===== src/rtl/cpu_ctrl_pkg.sv =====
// Shared control definitions for the write-back sequencer.
//   - opcode / funct constants for the instructions the sequencer classifies
//   - destination-register mux and write-data source select encodings
//   - sequencer state encoding and the per-instruction class record
package cpu_ctrl_pkg;

  localparam logic [5:0] OP_RTYPE = 6'h00;
  localparam logic [5:0] OP_LW    = 6'h23;
  localparam logic [5:0] OP_ADDI  = 6'h08;
  localparam logic [5:0] OP_JAL   = 6'h03;

  localparam logic [5:0] FN_JR    = 6'h08;
  localparam logic [5:0] FN_PUSH  = 6'h05;
  localparam logic [5:0] FN_POP   = 6'h06;

  localparam logic [1:0] REGDST_RT = 2'b00;
  localparam logic [1:0] REGDST_SP = 2'b01;
  localparam logic [1:0] REGDST_RA = 2'b10;
  localparam logic [1:0] REGDST_RD = 2'b11;

  localparam logic [1:0] WBSRC_ALU = 2'b00;
  localparam logic [1:0] WBSRC_MEM = 2'b01;
  localparam logic [1:0] WBSRC_PC4 = 2'b10;
  localparam logic [1:0] WBSRC_SP  = 2'b11;

  typedef enum logic [2:0] {
    ST_IDLE,
    ST_DECODE,
    ST_MEM_WAIT,
    ST_WB1,
    ST_WB2,
    ST_DONE
  } wb_state_e;

  typedef struct packed {
    logic       needs_mem;
    logic [1:0] wb_count;   // 0, 1 or 2 register writes
    logic [1:0] dst1;
    logic [1:0] src1;
    logic [1:0] dst2;
    logic [1:0] src2;
  } wb_class_t;

endpackage


===== src/rtl/wb_instr_classify.sv =====
// Combinational instruction classifier for the write-back sequencer.
// Ports:
//   opcode  in  6  instruction[31:26]
//   funct   in  6  instruction[5:0]
//   cls     out    {needs_mem, wb_count, dst1, src1, dst2, src2}
// Unrecognised opcodes (and jr) produce no memory access and no writes.
module wb_instr_classify
  import cpu_ctrl_pkg::*;
(
  input  logic [5:0] opcode,
  input  logic [5:0] funct,
  output wb_class_t  cls
);

  always_comb begin
    cls = '{needs_mem: 1'b0, wb_count: 2'd0,
            dst1: REGDST_RT, src1: WBSRC_ALU,
            dst2: REGDST_RT, src2: WBSRC_ALU};
    unique case (opcode)
      OP_RTYPE: begin
        unique case (funct)
          FN_JR: ;
          FN_PUSH: begin
            cls.needs_mem = 1'b1;
            cls.wb_count  = 2'd1;
            cls.dst1      = REGDST_SP;
            cls.src1      = WBSRC_SP;
          end
          FN_POP: begin
            // Load the popped value first, then adjust the stack pointer.
            cls.needs_mem = 1'b1;
            cls.wb_count  = 2'd2;
            cls.dst1      = REGDST_RT;
            cls.src1      = WBSRC_MEM;
            cls.dst2      = REGDST_SP;
            cls.src2      = WBSRC_SP;
          end
          default: begin
            cls.wb_count = 2'd1;
            cls.dst1     = REGDST_RD;
            cls.src1     = WBSRC_ALU;
          end
        endcase
      end
      OP_ADDI: begin
        cls.wb_count = 2'd1;
        cls.dst1     = REGDST_RT;
        cls.src1     = WBSRC_ALU;
      end
      OP_LW: begin
        cls.needs_mem = 1'b1;
        cls.wb_count  = 2'd1;
        cls.dst1      = REGDST_RT;
        cls.src1      = WBSRC_MEM;
      end
      OP_JAL: begin
        cls.wb_count = 2'd1;
        cls.dst1     = REGDST_RA;
        cls.src1     = WBSRC_PC4;
      end
      default: ;
    endcase
  end

endmodule


===== src/rtl/wb_seq_ctrl.sv =====
// Write-back sequencer for the register file. Accepts one decoded instruction
// per handshake and steps it through an optional memory wait and one or two
// register write-back cycles.
// Optional feature macro: WB_MEM_TIMEOUT_EN (bounded wait for mem_ready, sets err).
// Ports:
//   clk, reset        clock, synchronous active-high reset
//   instr_valid       instruction fields valid (accepted only while idle)
//   opcode, funct     instruction[31:26], instruction[5:0]
//   mem_ready         memory operation complete
//   mem_req           memory request, held until mem_ready
//   reg_dst_sel       00=rt 01=$29 10=$31 11=rd
//   wb_src_sel        00=ALU 01=MEM 10=PC+4 11=SP+/-4
//   reg_write         one-cycle register write strobe per write
//   busy, done, err   sequence status, completion pulse, timeout flag
// All outputs are registered; each is computed from the next state.
module wb_seq_ctrl
  import cpu_ctrl_pkg::*;
#(
  parameter int unsigned TIMEOUT_CYCLES = 16
) (
  input  logic       clk,
  input  logic       reset,
  input  logic       instr_valid,
  input  logic [5:0] opcode,
  input  logic [5:0] funct,
  input  logic       mem_ready,
  output logic       mem_req,
  output logic [1:0] reg_dst_sel,
  output logic [1:0] wb_src_sel,
  output logic       reg_write,
  output logic       busy,
  output logic       done,
  output logic       err
);

  wb_state_e  state_q, state_d;
  logic [5:0] op_q, op_d, fn_q, fn_d;
  logic       mem_req_q, mem_req_d;
  logic [1:0] dst_q, dst_d, src_q, src_d;
  logic       reg_write_q, reg_write_d;
  logic       busy_q, busy_d;
  logic       done_q, done_d;
  wb_class_t  cls;

`ifdef WB_MEM_TIMEOUT_EN
  localparam int unsigned CNT_W = $clog2(TIMEOUT_CYCLES + 1);
  logic [CNT_W-1:0] cnt_q, cnt_d;
  logic             err_q, err_d;
`else
  logic unused_cfg;
  assign unused_cfg = ^TIMEOUT_CYCLES;
`endif

  // The classifier looks at the latched fields, so its result is stable
  // for the whole sequence regardless of what the inputs do meanwhile.
  wb_instr_classify u_classify (
    .opcode (op_q),
    .funct  (fn_q),
    .cls    (cls)
  );

  always_comb begin
    state_d = state_q;
    op_d    = op_q;
    fn_d    = fn_q;
`ifdef WB_MEM_TIMEOUT_EN
    err_d   = err_q;
    cnt_d   = '0;
`endif
    unique case (state_q)
      ST_IDLE: begin
        if (instr_valid) begin
          op_d    = opcode;
          fn_d    = funct;
          state_d = ST_DECODE;
        end
      end
      ST_DECODE: begin
        if (cls.needs_mem)           state_d = ST_MEM_WAIT;
        else if (cls.wb_count != '0) state_d = ST_WB1;
        else                         state_d = ST_DONE;
      end
      ST_MEM_WAIT: begin
        if (mem_ready) begin
          state_d = ST_WB1;
        end
`ifdef WB_MEM_TIMEOUT_EN
        else if (cnt_q == CNT_W'(TIMEOUT_CYCLES - 1)) begin
          // Give up on this access: no write-back, flag stays until reset.
          state_d = ST_DONE;
          err_d   = 1'b1;
        end else begin
          cnt_d = cnt_q + CNT_W'(1);
        end
`endif
      end
      ST_WB1:  state_d = (cls.wb_count == 2'd2) ? ST_WB2 : ST_DONE;
      ST_WB2:  state_d = ST_DONE;
      ST_DONE: state_d = ST_IDLE;
      default: state_d = ST_IDLE;
    endcase

    mem_req_d   = (state_d == ST_MEM_WAIT);
    reg_write_d = (state_d == ST_WB1) || (state_d == ST_WB2);
    busy_d      = (state_d != ST_IDLE);
    done_d      = (state_d == ST_DONE);

    // Mux selects hold their last value outside the write-back states.
    dst_d = dst_q;
    src_d = src_q;
    if (state_d == ST_WB1) begin
      dst_d = cls.dst1;
      src_d = cls.src1;
    end else if (state_d == ST_WB2) begin
      dst_d = cls.dst2;
      src_d = cls.src2;
    end
  end

  always_ff @(posedge clk) begin
    if (reset) begin
      state_q     <= ST_IDLE;
      mem_req_q   <= 1'b0;
      dst_q       <= REGDST_RT;
      src_q       <= WBSRC_ALU;
      reg_write_q <= 1'b0;
      busy_q      <= 1'b0;
      done_q      <= 1'b0;
`ifdef WB_MEM_TIMEOUT_EN
      cnt_q       <= '0;
      err_q       <= 1'b0;
`endif
    end else begin
      state_q     <= state_d;
      mem_req_q   <= mem_req_d;
      dst_q       <= dst_d;
      src_q       <= src_d;
      reg_write_q <= reg_write_d;
      busy_q      <= busy_d;
      done_q      <= done_d;
`ifdef WB_MEM_TIMEOUT_EN
      cnt_q       <= cnt_d;
      err_q       <= err_d;
`endif
    end
  end

  // Instruction fields are plain data; they are only consumed after a
  // fresh accept, so they need no reset.
  always_ff @(posedge clk) begin
    op_q <= op_d;
    fn_q <= fn_d;
  end

  assign mem_req     = mem_req_q;
  assign reg_dst_sel = dst_q;
  assign wb_src_sel  = src_q;
  assign reg_write   = reg_write_q;
  assign busy        = busy_q;
  assign done        = done_q;
`ifdef WB_MEM_TIMEOUT_EN
  assign err         = err_q;
`else
  assign err         = 1'b0;
`endif

endmodule


===== config.mk =====
export PLATFORM = asap7
export DESIGN_NAME = wb_seq_ctrl
export DESIGN_NICKNAME = d
export VERILOG_FILES = /design/src/rtl/cpu_ctrl_pkg.sv /design/src/rtl/wb_instr_classify.sv /design/src/rtl/wb_seq_ctrl.sv
export SDC_FILE = /design/constraint.sdc
export NUM_CORES = 1
export LEC_CHECK = 0
export BUFFER_PORTS_ARGS = -buffer_cell BUFx2_ASAP7_75t_R
export CORE_UTILIZATION = 50
export CORNER = BC
export CTS_BUF_LIST = BUFx8_ASAP7_75t_R
export CTS_CLUSTER_SIZE = 24
export DETAILED_ROUTE_END_ITERATION = 7
export MAX_ROUTING_LAYER = M5
export PLACE_DENSITY = 0.84
export REMOVE_ABC_BUFFERS = 1
export SYNTH_ARGS = -nofsm -noshare
export SYNTH_HDL_FRONTEND = slang
export SYNTH_SLANG_ARGS = --single-unit
export TNS_END_PERCENT = 50

===== constraint.sdc =====
# times in ps, capacitances in fF
create_clock -name clk -period 614 [get_ports clk]
set_input_delay 61.4 -clock clk [delete_from_list [all_inputs] [get_ports clk]]
set_output_delay 61.4 -clock clk [all_outputs]
set_load 2 [all_outputs]

[Word-level counts from Yosys, hierarchy flattened]
Cells that the tools add are included.
Cells by class
  reductions and logical operators: 8
  equality and inequality tests: 15
  mux-type cells: 16
Operators by type and width (number)
  $pmux W6 S4: 1
  $mux W3: 6
  $pmux W6 S3: 1
  $pmux W3 S5: 1
  $eq A3 B2 Y1 const B: 4
  $eq A6 B3 Y1 const B: 2
  $eq A6 B4 Y1 const B: 2
  $eq A3 B3 Y1 const B: 3
  $mux W2: 4
  $eq A6 B2 Y1 const B: 1
  $eq A6 B6 Y1 const B: 1
  $logic_not A6 Y1: 1
  $reduce_bool A2 Y1: 2
  $eq A3 B1 Y1 const B: 1
  $logic_not A3 Y1: 1
  $reduce_bool A3 Y1: 1
  $eq A2 B2 Y1 const B: 1
  $mux W1: 2
  $pmux W1 S2: 1
  $reduce_and A2 Y1: 1
  $reduce_or A2 Y1: 1
  $logic_or A1 B1 Y1: 1
Word-level totals
  flip-flop bits (word level): 23
  output and inout bits: 9
  input bits: 16
  word-level logic and storage cells: 48

[Depth between registers and ports, before layout]
Gate-level depths: netlist (run 1).
  depth after elaboration: 10
  depth in mapped cells: 7
  depth with buffers taken out: 6

[Modules after synthesis]
A second synthesis (run 1) with hierarchy kept.
Unflattened totals
  cells, all modules: 157
  area total of the unflattened synthesis: 18.517 um^2
Modules (own cells, without submodules)
  wb_seq_ctrl: cells each 122, area each 15.251 um^2, seq. area each 6.707 um^2, times used 1
  wb_instr_classify: cells each 35, area each 3.266 um^2, seq. area each 0.000 um^2, times used 1

[Least setup slack after synthesis (run 1)]
OpenSTA, ideal clock, no wires.
  kind: reg2reg
  start point: register op_q[0]
  end point: register dst_q[0] (netlist: reg_dst_sel[0])
  path slack: 398.3 ps
  arrival: 200.5 ps
  stages on the path, launching flop included: 8
  cells stage by stage: DFFHQNx1 -> AND3x2 -> NAND2x2 -> OR5x1 -> AOI211x1 -> BUFx6f -> OA21x2 -> OA31x2
Between the ends
  longest elaborated chain between the ends: 8
Ends and longest elaborated chain
  start, declared: line wb_seq_ctrl.sv:37  | logic [5:0] op_q, op_d, fn_q, fn_d;
  start signal, assigned: line wb_seq_ctrl.sv:151  | op_q <= op_d;
  $eq A6 B2 Y1 (tied with other cells): line wb_instr_classify.sv:19  | unique case (opcode)
  $pmux W6 S4: line wb_instr_classify.sv:19
  $reduce_bool A2 Y1: line wb_seq_ctrl.sv:80  | else if (cls.wb_count != '0) state_d = ST_WB1;
  $mux W3: line wb_seq_ctrl.sv:80
  $mux W3: line wb_seq_ctrl.sv:79  | if (cls.needs_mem) state_d = ST_MEM_WAIT;
  $pmux W3 S5: line wb_seq_ctrl.sv:70  | unique case (state_q)
  $eq A3 B2 Y1 / $eq A3 B3 Y1 (equally long branches): line wb_seq_ctrl.sv:111, wb_seq_ctrl.sv:114
  $mux W2 / $reduce_bool A2 Y1 (equally long branches)
  end signal, assigned: line wb_seq_ctrl.sv:136  | dst_q <= dst_d;
  end, declared: line wb_seq_ctrl.sv:39  | logic [1:0] dst_q, dst_d, src_q, src_d;
Parallel ways exist; a longest one is shown, timed or not. The select of a mux whose other input is x is not followed.
A chain may end at the register's enable or synchronous reset.

[Final worst setup path (run 1)]
  start point: register op_q[0]
  end point: register src_q[1] (netlist: wb_src_sel[1])
Between the ends
  longest elaborated chain between the ends: 8
Ends and longest elaborated chain
  $eq A6 B2 Y1 (tied with other cells): line wb_instr_classify.sv:19
  $pmux W6 S4: line wb_instr_classify.sv:19
  $reduce_bool A2 Y1: line wb_seq_ctrl.sv:80
  $mux W3: line wb_seq_ctrl.sv:80
  $mux W3: line wb_seq_ctrl.sv:79
  $pmux W3 S5: line wb_seq_ctrl.sv:70
  $eq A3 B2 Y1 / $eq A3 B3 Y1 (equally long branches): line wb_seq_ctrl.sv:111, wb_seq_ctrl.sv:114
  $mux W2 / $reduce_bool A2 Y1 (equally long branches)
  end signal, assigned: line wb_seq_ctrl.sv:137  | src_q <= src_d;
  end, declared: line wb_seq_ctrl.sv:39
Parallel ways exist; a longest one is shown, timed or not. The select of a mux whose other input is x is not followed.

==> results of run 1 <==
==> cells in the final DEF (no fill, tap or decap), drive strengths merged, types with 5 or more instances in the layout <==
master,count
NAND2,5
INV,20
AND3,8
BUF,26
AO21,13
OA21,6
NOR2,17
DFFHQN,23
AND2,6
==> cell type report <==
cell class	instances	area, um^2	share of cell area (%)
Tap cell	42	1.22	6.02
Clock inverter	1	0.0583	0.287
Inverter	19	0.831	4.08
Timing Repair Buffer	23	1.68	8.24
Clock buffer	3	0.525	2.58
Tie cell	1	0.0437	0.215
Multi-Input combinational cell	86	9.29	45.6
Sequential cell	23	6.71	33.0
==> registers in the layout, indices dropped and copies added, names as in the netlist <==
name	count
op_q	6
reg_write	1
reg_dst_sel	2
fn_q	6
wb_src_sel	2
state_q	3
done	1
busy	1
mem_req	1
==> per-layer routing <==
metal | track usage [%] | vias up | wire length, um
M1 | - | 497 | -
M2 | 10.8 | 573 | 97
M7 | - | - | 0
M5 | 2.43 | 0 | 11
M6 | - | 0 | 0
M4 | 2.20 | 13 | 22
M3 | 11.3 | 62 | 117
==> metrics by stage <==
step	hold slack (ps)	area [um^2]	utilization (%)	worst slack, ps
2_1_floorplan	51.3	16.9	-	370
3_3_place_gp	48.0	19.8	59.8	363
3_5_place_dp	49.0	19.8	59.8	359
4_1_cts	39.4	20.4	61.6	364
5_1_grt	38.3	20.4	61.6	357
6_report	39.2	20.4	61.6	363
==> power by group <==
part,internal [mW],switching [mW]
Combinational,0.0625,0.0687
Clock,0.0227,0.0180
Sequential,0.0999,0.0236
==> worst paths after layout <==
check | start | endpoint | cells past startpoint | slack, ps
setup / recovery | op_q[0]$_DFFE_PP_ | wb_src_sel[1]$_SDFFE_PP0P_ | 6 | 363
setup reg to reg | op_q[0]$_DFFE_PP_ | wb_src_sel[1]$_SDFFE_PP0P_ | 6 | 363
hold reg to reg | wb_src_sel[1]$_SDFFE_PP0P_ | wb_src_sel[1]$_SDFFE_PP0P_ | 2 | 49
hold / removal | funct[2] | fn_q[2]$_DFFE_PP_ | 2 | 39
==> critical path: stages (launching register included) <==
cell and delay, ps:
DFFHQNx1 48, AND3x2 31, NAND2x2 10, OR5x1 37, AOI211x1 57, OA31x2 39
OA31x2 21
==> cell families after synthesis <==
group           after synthesis  share of synthesized area [%]
compound gates               35                           24.5
flops                        23                           38.4
other cells                   1                          0.250
simple gates                 50                           27.7
buf+inv                      26                           8.18
xor+xnor                      1                          0.918
==> flow_metrics.tcl, run 1 <==
set metrics [dict create \
    dpl.hpwl_um 202 \
    worst-setup-path-type "register to register" \
    syn_inst 136 \
    cts_tree "done" \
    vias 1145 \
    crit_required_ps 642 \
    maxSlewHeadroom_pct 53.8 \
    cts_buffers 3 \
    dr.first_iter.drc_count 13 \
    fmax_mhz 3990 \
    cts.clk_slew.worst_paths_ps 13 \
    fill_cells 180 \
    min_period_ps 251 \
    core_um2 33.1 \
    async_flop_share_pct 0 \
    setup_viol 0 \
    hold_viol 0 \
    cp_max_fo 13 \
    grt_pass1_wl_um 433 \
    status "finished clean" \
    max-vdd-ir-drop_mv 7.32 \
    gp_congestion 0.534 \
    finalCritPeriodShare_pct 40.9 \
    post-place-cells 194 \
    synth_top_cell_by_area "DFFHQNx1" \
    synth_seq_area_share_pct 38.4 \
    numPortBuffers 23 \
    ctsResizeCount 0 \
    endpoint_kind "register" \
    die_area_um2 62.6 \
    maxSlewViolCount 0 \
    initial_utilization_pct 52.8 \
    power_density_mw_per_mm2 14500 \
    tns_ps 0 \
    leakage_nw 11.5 \
    tightest_slew_ps 148 \
    fin_cells 198 \
    ctsHtreeMaxLevel 1 \
    n_antenna_cell 0 \
    synth-main-ff-cell "DFFHQNx1" \
    drive_above_1_share_pct 32.7 \
    clkSinkCount 23 \
    fp.dieW_um 7.91 \
    synth.distinct_cells 29 \
    synth_top_area_share_pct 38.4 \
    synth_area_um2 17.5 \
    cts_buffer_depth 2 \
    synth-seq-cells 23 \
    yosysMostFrequentCell "DFFHQNx1" \
    syn_area_per_cell_um2 0.128 \
    grt.total_usage_pct 7.13 \
    drtAntennaViolNets 0 \
    cts_setup_buffers 0 \
    fin_worst_skew_ps 1.83 \
    crit_arrival_ps 279 \
    critPathLaunchType "register" \
    avgRoutedWirePerCell_um 1.25 \
    synthTopCellsByCount "DFFHQNx1 (23), INVx1 (19), NOR2x1 (17)" \
    rsz0062_at_grt "no" \
    vias_per_cell 5.78 \
    io_pins 25 \
    drt_first_pass_iters 2 \
    final_nets 173 \
    hold_buffers 0 \
    hold_path.class "primary input to register" \
    cap_viol_max_count 0 \
    synth_area_leaders "DFFHQNx1 (38%), NOR2x1 (8.5%), AO21x1 (6.5%)" \
    clkLatencyLatePin_ps 35 \
    p_total_mw 0.295 \
    cts-root-buf "BUFx8" \
    area_delta_synth_final_pct 16.5 \
    routed_wirelength_um 248 \
    grt_max_degree 25 \
    grt_pass1_vias 1137 \
    die_h_um 7.91 \
    yosysWarnings 1 \
    route.detailed.drc 0 \
    overflow 0 \
    num_rows 21 \
]
Power figures use the tool's default switching activity.
==> inputs of run 2 (changes only) <==
- PLACE_DENSITY: 0.84 -> 0.87
- clock period: 614 -> 220 ps (I/O delays scaled with it)
==> flow_metrics.tcl, run 2 (synthesis gave the netlist of run 1 again) <==
set metrics [dict create \
    maxSlewHeadroom_pct 82.9 \
    drt_first_pass_iters 3 \
    final_common_cell "BUFx2" \
    num_rows 21 \
    p_sw_mw 0.322 \
    cts-root-buf "BUFx8" \
    initial_utilization_pct 52.8 \
    p_int_mw 0.565 \
    cap_viol_max_count 0 \
    drtAntennaViolNets 0 \
    tns_ps 0 \
    setup_ws_ps 14.0 \
    maxSlewViolCount 0 \
    io_pins 25 \
    reg2regPathDepth 7 \
    fp.dieW_um 7.91 \
    crit_arrival_ps 234 \
    grt_max_degree 25 \
    dpl.hpwl_um 223 \
    final_nets 191 \
    seqCellArea_um2 6.71 \
    clkLatencyLatePin_ps 35 \
    crit_required_ps 248 \
    worst-setup-path-type "register to register" \
    rsz0062_at_grt "no" \
    avgRoutedWirePerCell_um 1.25 \
    cts.clk_slew.worst_paths_ps 12 \
    ctsHtreeMaxLevel 1 \
    comb_power_share_pct 49.7 \
    grt_pass1_wl_um 464 \
    die_area_um2 62.6 \
    fin_worst_skew_ps 1.75 \
    power_density_mw_per_mm2 40500 \
    routed_wirelength_um 270 \
    pre_cts_ws_ps 2.34 \
    min_path_cells 2 \
    setup_viol 0 \
    die_h_um 7.91 \
    max-vdd-ir-drop_mv 22.0 \
    tightest_slew_ps 54.7 \
    clkSinkCount 23 \
    area_delta_synth_final_pct 25.4 \
    leakage_nw 12.9 \
    fmax_mhz 4850 \
    overflow 0 \
    hold_viol 0 \
    route.detailed.drc 0 \
    cts_tree "done" \
    fill_cells 165 \
    status "finished clean" \
    min_period_ps 206 \
    numPortBuffers 23 \
    cp_max_fo 8 \
    critPathLaunchType "register" \
    vias_per_cell 5.61 \
    p_sw_share_pct 36.3 \
    drive_above_1_share_pct 39.7 \
    grt.total_usage_pct 7.57 \
    finalCritPeriodShare_pct 93.7 \
    n_antenna_cell 0 \
    endpoint_kind "register" \
    cts_buffers 3 \
    gp_congestion 0.511 \
    dr.first_iter.drc_count 11 \
    final_cell_mix "BUFx2 (29), DFFHQNx1 (23), INVx1 (19)" \
    grt_pass1_vias 1205 \
    vias 1211 \
    core_um2 33.1 \
    multi_input_area_um2 9.29 \
    top_regs "fn_q: 6 flops, op_q: 6 flops, state_q: 3 flops" \
    cts_buffer_depth 2 \
    p_clk_share_pct 12.8 \
    hold_path.class "primary input to register" \
    p_seq_share_pct 37.5 \
]
run 2: cell types whose count changed in the layout (fill, tap and decap cells not counted), sizes merged:
cell	before	now
BUF	26	44
run 2: per-stage QoR:
step	hold slack, ps	util (%)	std cells	instance area [um^2]	total power [mW]
after floorplan	16.7	-	129	16.9	0.664
after global routing	0.0969	66.2	216	21.9	0.917
after global placement	37.3	62.7	205	20.7	0.758
after detailed placement	37.6	62.7	205	20.7	0.767
final	0.612	66.2	216	21.9	0.887
after CTS	0.0412	64.5	209	21.3	0.877
run 2: cell type report:
type / instances / area share [%]
sequential: 23 / 30.6
inverter: 19 / 3.79
multi-input combinational: 86 / 42.4
timing repair buffer: 41 / 14.7
tap: 42 / 5.59
clock inverter: 1 / 0.266
tie: 1 / 0.200
clock buffer: 3 / 2.40
run 2: power groups by stage:
stage / clock network, mW / registers, mW / logic [mW]
final: 0.113 / 0.333 / 0.441
after global routing: 0.119 / 0.337 / 0.461
after CTS: 0.114 / 0.333 / 0.430
after detailed placement: 0 / 0.338 / 0.429
after global placement: 0 / 0.337 / 0.421
after floorplan: 0 / 0.345 / 0.319
run 2: worst max-delay path, stage by stage (launching register included):
cell	delay [ps]
DFFHQNx1	47
AND3x2	29
NAND2x2	7
OR5x1	36
AOI211x1	14
BUFx6f	17
OA21x2	23
OA31x2	24
run 2: path summary, 6_finish.rpt:
path | endpoint | start | slack, ps
min reg2reg | reg_dst_sel[1]$_SDFFE_PP0P_ | reg_dst_sel[1]$_SDFFE_PP0P_ | 49
max reg2reg | wb_src_sel[0]$_SDFFE_PP0P_ | op_q[2]$_DFFE_PP_ | 14
min | op_q[3]$_DFFE_PP_ | opcode[3] | 0.6
max | wb_src_sel[0]$_SDFFE_PP0P_ | op_q[2]$_DFFE_PP_ | 14
run 2: per-layer routing:
layer	GRT usage [%]	vias to the layer above	routed length (um)
M7	-	-	0
M6	-	0	0
M5	2.36	0	11
M4	1.93	12	20
M3	12.2	49	139
M2	11.8	617	99
M1	-	533	-
run 2: repair_timing:
action                                  CTS  global route
gates resized for setup                   0             0
endpoints found under the setup margin    0             2
setup buffers                             0             1
hold buffers                              0             6
hold endpoints to repair                  0             6
==> inputs of run 3 (changes only) <==
- BUFFER_PORTS_ARGS: -buffer_cell BUFx2_ASAP7_75t_R -> default
- DONT_BUFFER_PORTS: default -> 1
- PLACE_DENSITY: 0.87 -> 0.8
==> flow_metrics.tcl, run 3 (synthesis gave the netlist of run 1 again) <==
set metrics [dict create \
    status "finished clean" \
    tightest_slew_ps 59.1 \
    final_nets 180 \
    maxSlewHeadroom_pct 81.5 \
    routed_wirelength_um 294 \
    io_pins 25 \
    leakage_nw 12.3 \
    drt_first_pass_iters 4 \
    crit_start "op_q[2]$_DFFE_PP_" \
    endpoint_kind "register" \
    dr.first_iter.drc_count 15 \
    r2r_setup_slack_ps 7 \
    avgRoutedWirePerCell_um 1.43 \
    grt_max_degree 25 \
    dpl.hpwl_um 218 \
    cp-endpoint "reg_dst_sel[0]$_SDFFE_PP0P_" \
    cts.clk_slew.worst_paths_ps 13 \
    critPathLaunchType "register" \
    wl_m2_um 103 \
    max-vdd-ir-drop_mv 25.3 \
    m2_usage_pct 11.6 \
    grt_pass1_wl_um 482 \
    hold_viol 0 \
    fin_cells 205 \
    grt_use_m3_pct 13.6 \
    fp.dieW_um 7.91 \
    hold_path.class "primary input to register" \
    power_density_mw_per_mm2 41900 \
    cts-root-buf "BUFx8" \
    finalCritPeriodShare_pct 96.9 \
    route.detailed.drc 0 \
    vias 1206 \
    final_common_cell "DFFHQNx1" \
    grt.total_usage_pct 8.11 \
    worst-setup-path-type "register to register" \
    setup_viol 0 \
    drive_above_1_share_pct 35.0 \
    crit_chain "AND3x4 > NAND2x2 > OR5x1 > AOI211x1 > BUFx3 > OA21x2 > OA31x2" \
    cpPeakStageDelay_ps 48 \
    n_antenna_cell 0 \
    post-place-cells 182 \
    area_delta_synth_final_pct 21.2 \
    top_regs "fn_q: 6 flops, op_q: 6 flops, state_q: 3 flops" \
    busiest_layer "M3" \
    maxSlewViolCount 0 \
    use_m4_pct 2.75 \
    core_um2 33.1 \
    reg2regPathDepth 7 \
    crit_arrival_ps 240 \
    crit_required_ps 247 \
    wl_m4_um 23 \
    fmax_mhz 4690 \
    r2r-start "op_q[2]$_DFFE_PP_" \
    cts_buffer_depth 2 \
    drtAntennaViolNets 0 \
    overflow 0 \
    fin_worst_skew_ps 1.88 \
    cp_max_fo 6 \
    holdWs_ps 0.148 \
    clkSinkCount 23 \
    worst_path_max_delay_cell "DFFHQNx1" \
    gp_congestion 0.521 \
    cts_tree "done" \
    clkLatencyLatePin_ps 35 \
    cts_buffers 3 \
    vias_per_cell 5.88 \
    final_cell_mix "DFFHQNx1 (23), INVx1 (20), NOR2x1 (17)" \
    wl_m3_um 154 \
    ctsHtreeMaxLevel 1 \
    min_period_ps 213 \
    die_area_um2 62.6 \
    grt_pass1_vias 1194 \
    tns_ps 0 \
    numPortBuffers 0 \
    r2r-end "reg_dst_sel[0]$_SDFFE_PP0P_" \
    die_h_um 7.91 \
    initial_utilization_pct 52.8 \
    num_rows 21 \
    cap_viol_max_count 0 \
]
[run 3: cell count changes in the layout (fill, tap and decap cells not counted)]
cell | before | now
AND3x4 | 0 | 1
BUFx6f | 1 | 0
INVx2 | 1 | 0
BUFx2 | 29 | 15
BUFx3 | 11 | 15
INVx1 | 19 | 20
AND3x2 | 2 | 1
[run 3: layout make-up]
cell class / instances / area (um^2)
timing repair buffer: 30 / 2.41
multi-input combinational: 86 / 9.39
tie: 1 / 0.0437
clock buffer: 3 / 0.525
fill: 180 / 11.9
sequential: 23 / 6.71
tap: 42 / 1.22
inverter: 19 / 0.831
clock inverter: 1 / 0.0437
[run 3: power by group]
part | switching (mW) | total [mW] | internal, mW | leakage (nW)
logic | 0.221 | 0.441 | 0.220 | 8.22
clock network | 0.0497 | 0.113 | 0.0631 | 0.473
registers | 0.0545 | 0.333 | 0.279 | 3.64
total | 0.325 | 0.887 | 0.562 | 12.3
[run 3: layer usage]
layer	up-vias	share of wire (%)
M1	511	-
M2	634	35
M3	49	52
M4	12	7.8
M5	0	4.4
M6	0	0
M7	-	0
[run 3: timing repair]
item                                    4_1_cts  5_1_grt
endpoints found under the hold margin        20        2
setup buffers                                 0        4
endpoints found under the setup margin        0        3
resized for setup                             0        1
hold buffers                                 13        2
[run 3: critical path, delay by kind of cell, from the launching register on]
| kind | cells | cell delay (ps) |
|---|---|---|
| buf+inv | 1 | 21 |
| simple gates | 3 | 72 |
| flops | 1 | 48 |
| compound gates | 3 | 64 |
[run 3: worst min path at each step]
stage | depth (start not counted) | from | slack (ps) | endpoint
after global placement | 1 | reset | 18 | busy$_SDFF_PP0_
after global routing | 2 | opcode[0] | 0.02 | op_q[0]$_DFFE_PP_
final | 2 | funct[4] | 0.1 | fn_q[4]$_DFFE_PP_
after CTS | 2 | funct[2] | 0.2 | fn_q[2]$_DFFE_PP_
after detailed placement | 1 | reset | 18 | busy$_SDFF_PP0_
after floorplan | 1 | reset | 17 | busy$_SDFF_PP0_
[run 3: stage by stage]
stage / worst slack, ps / power, mW / utilization [%] / instance area (um^2)
3_3_place_gp: 3.23 / 0.734 / 57.6 / 19.1
6_report: 6.75 / 0.887 / 64.0 / 21.2
3_5_place_dp: -1.51 / 0.742 / 57.6 / 19.1
2_1_floorplan: -24.2 / 0.664 / - / 16.9
4_1_cts: 1.87 / 0.859 / 62.2 / 20.6
5_1_grt: -1.37 / 0.915 / 64.0 / 21.2
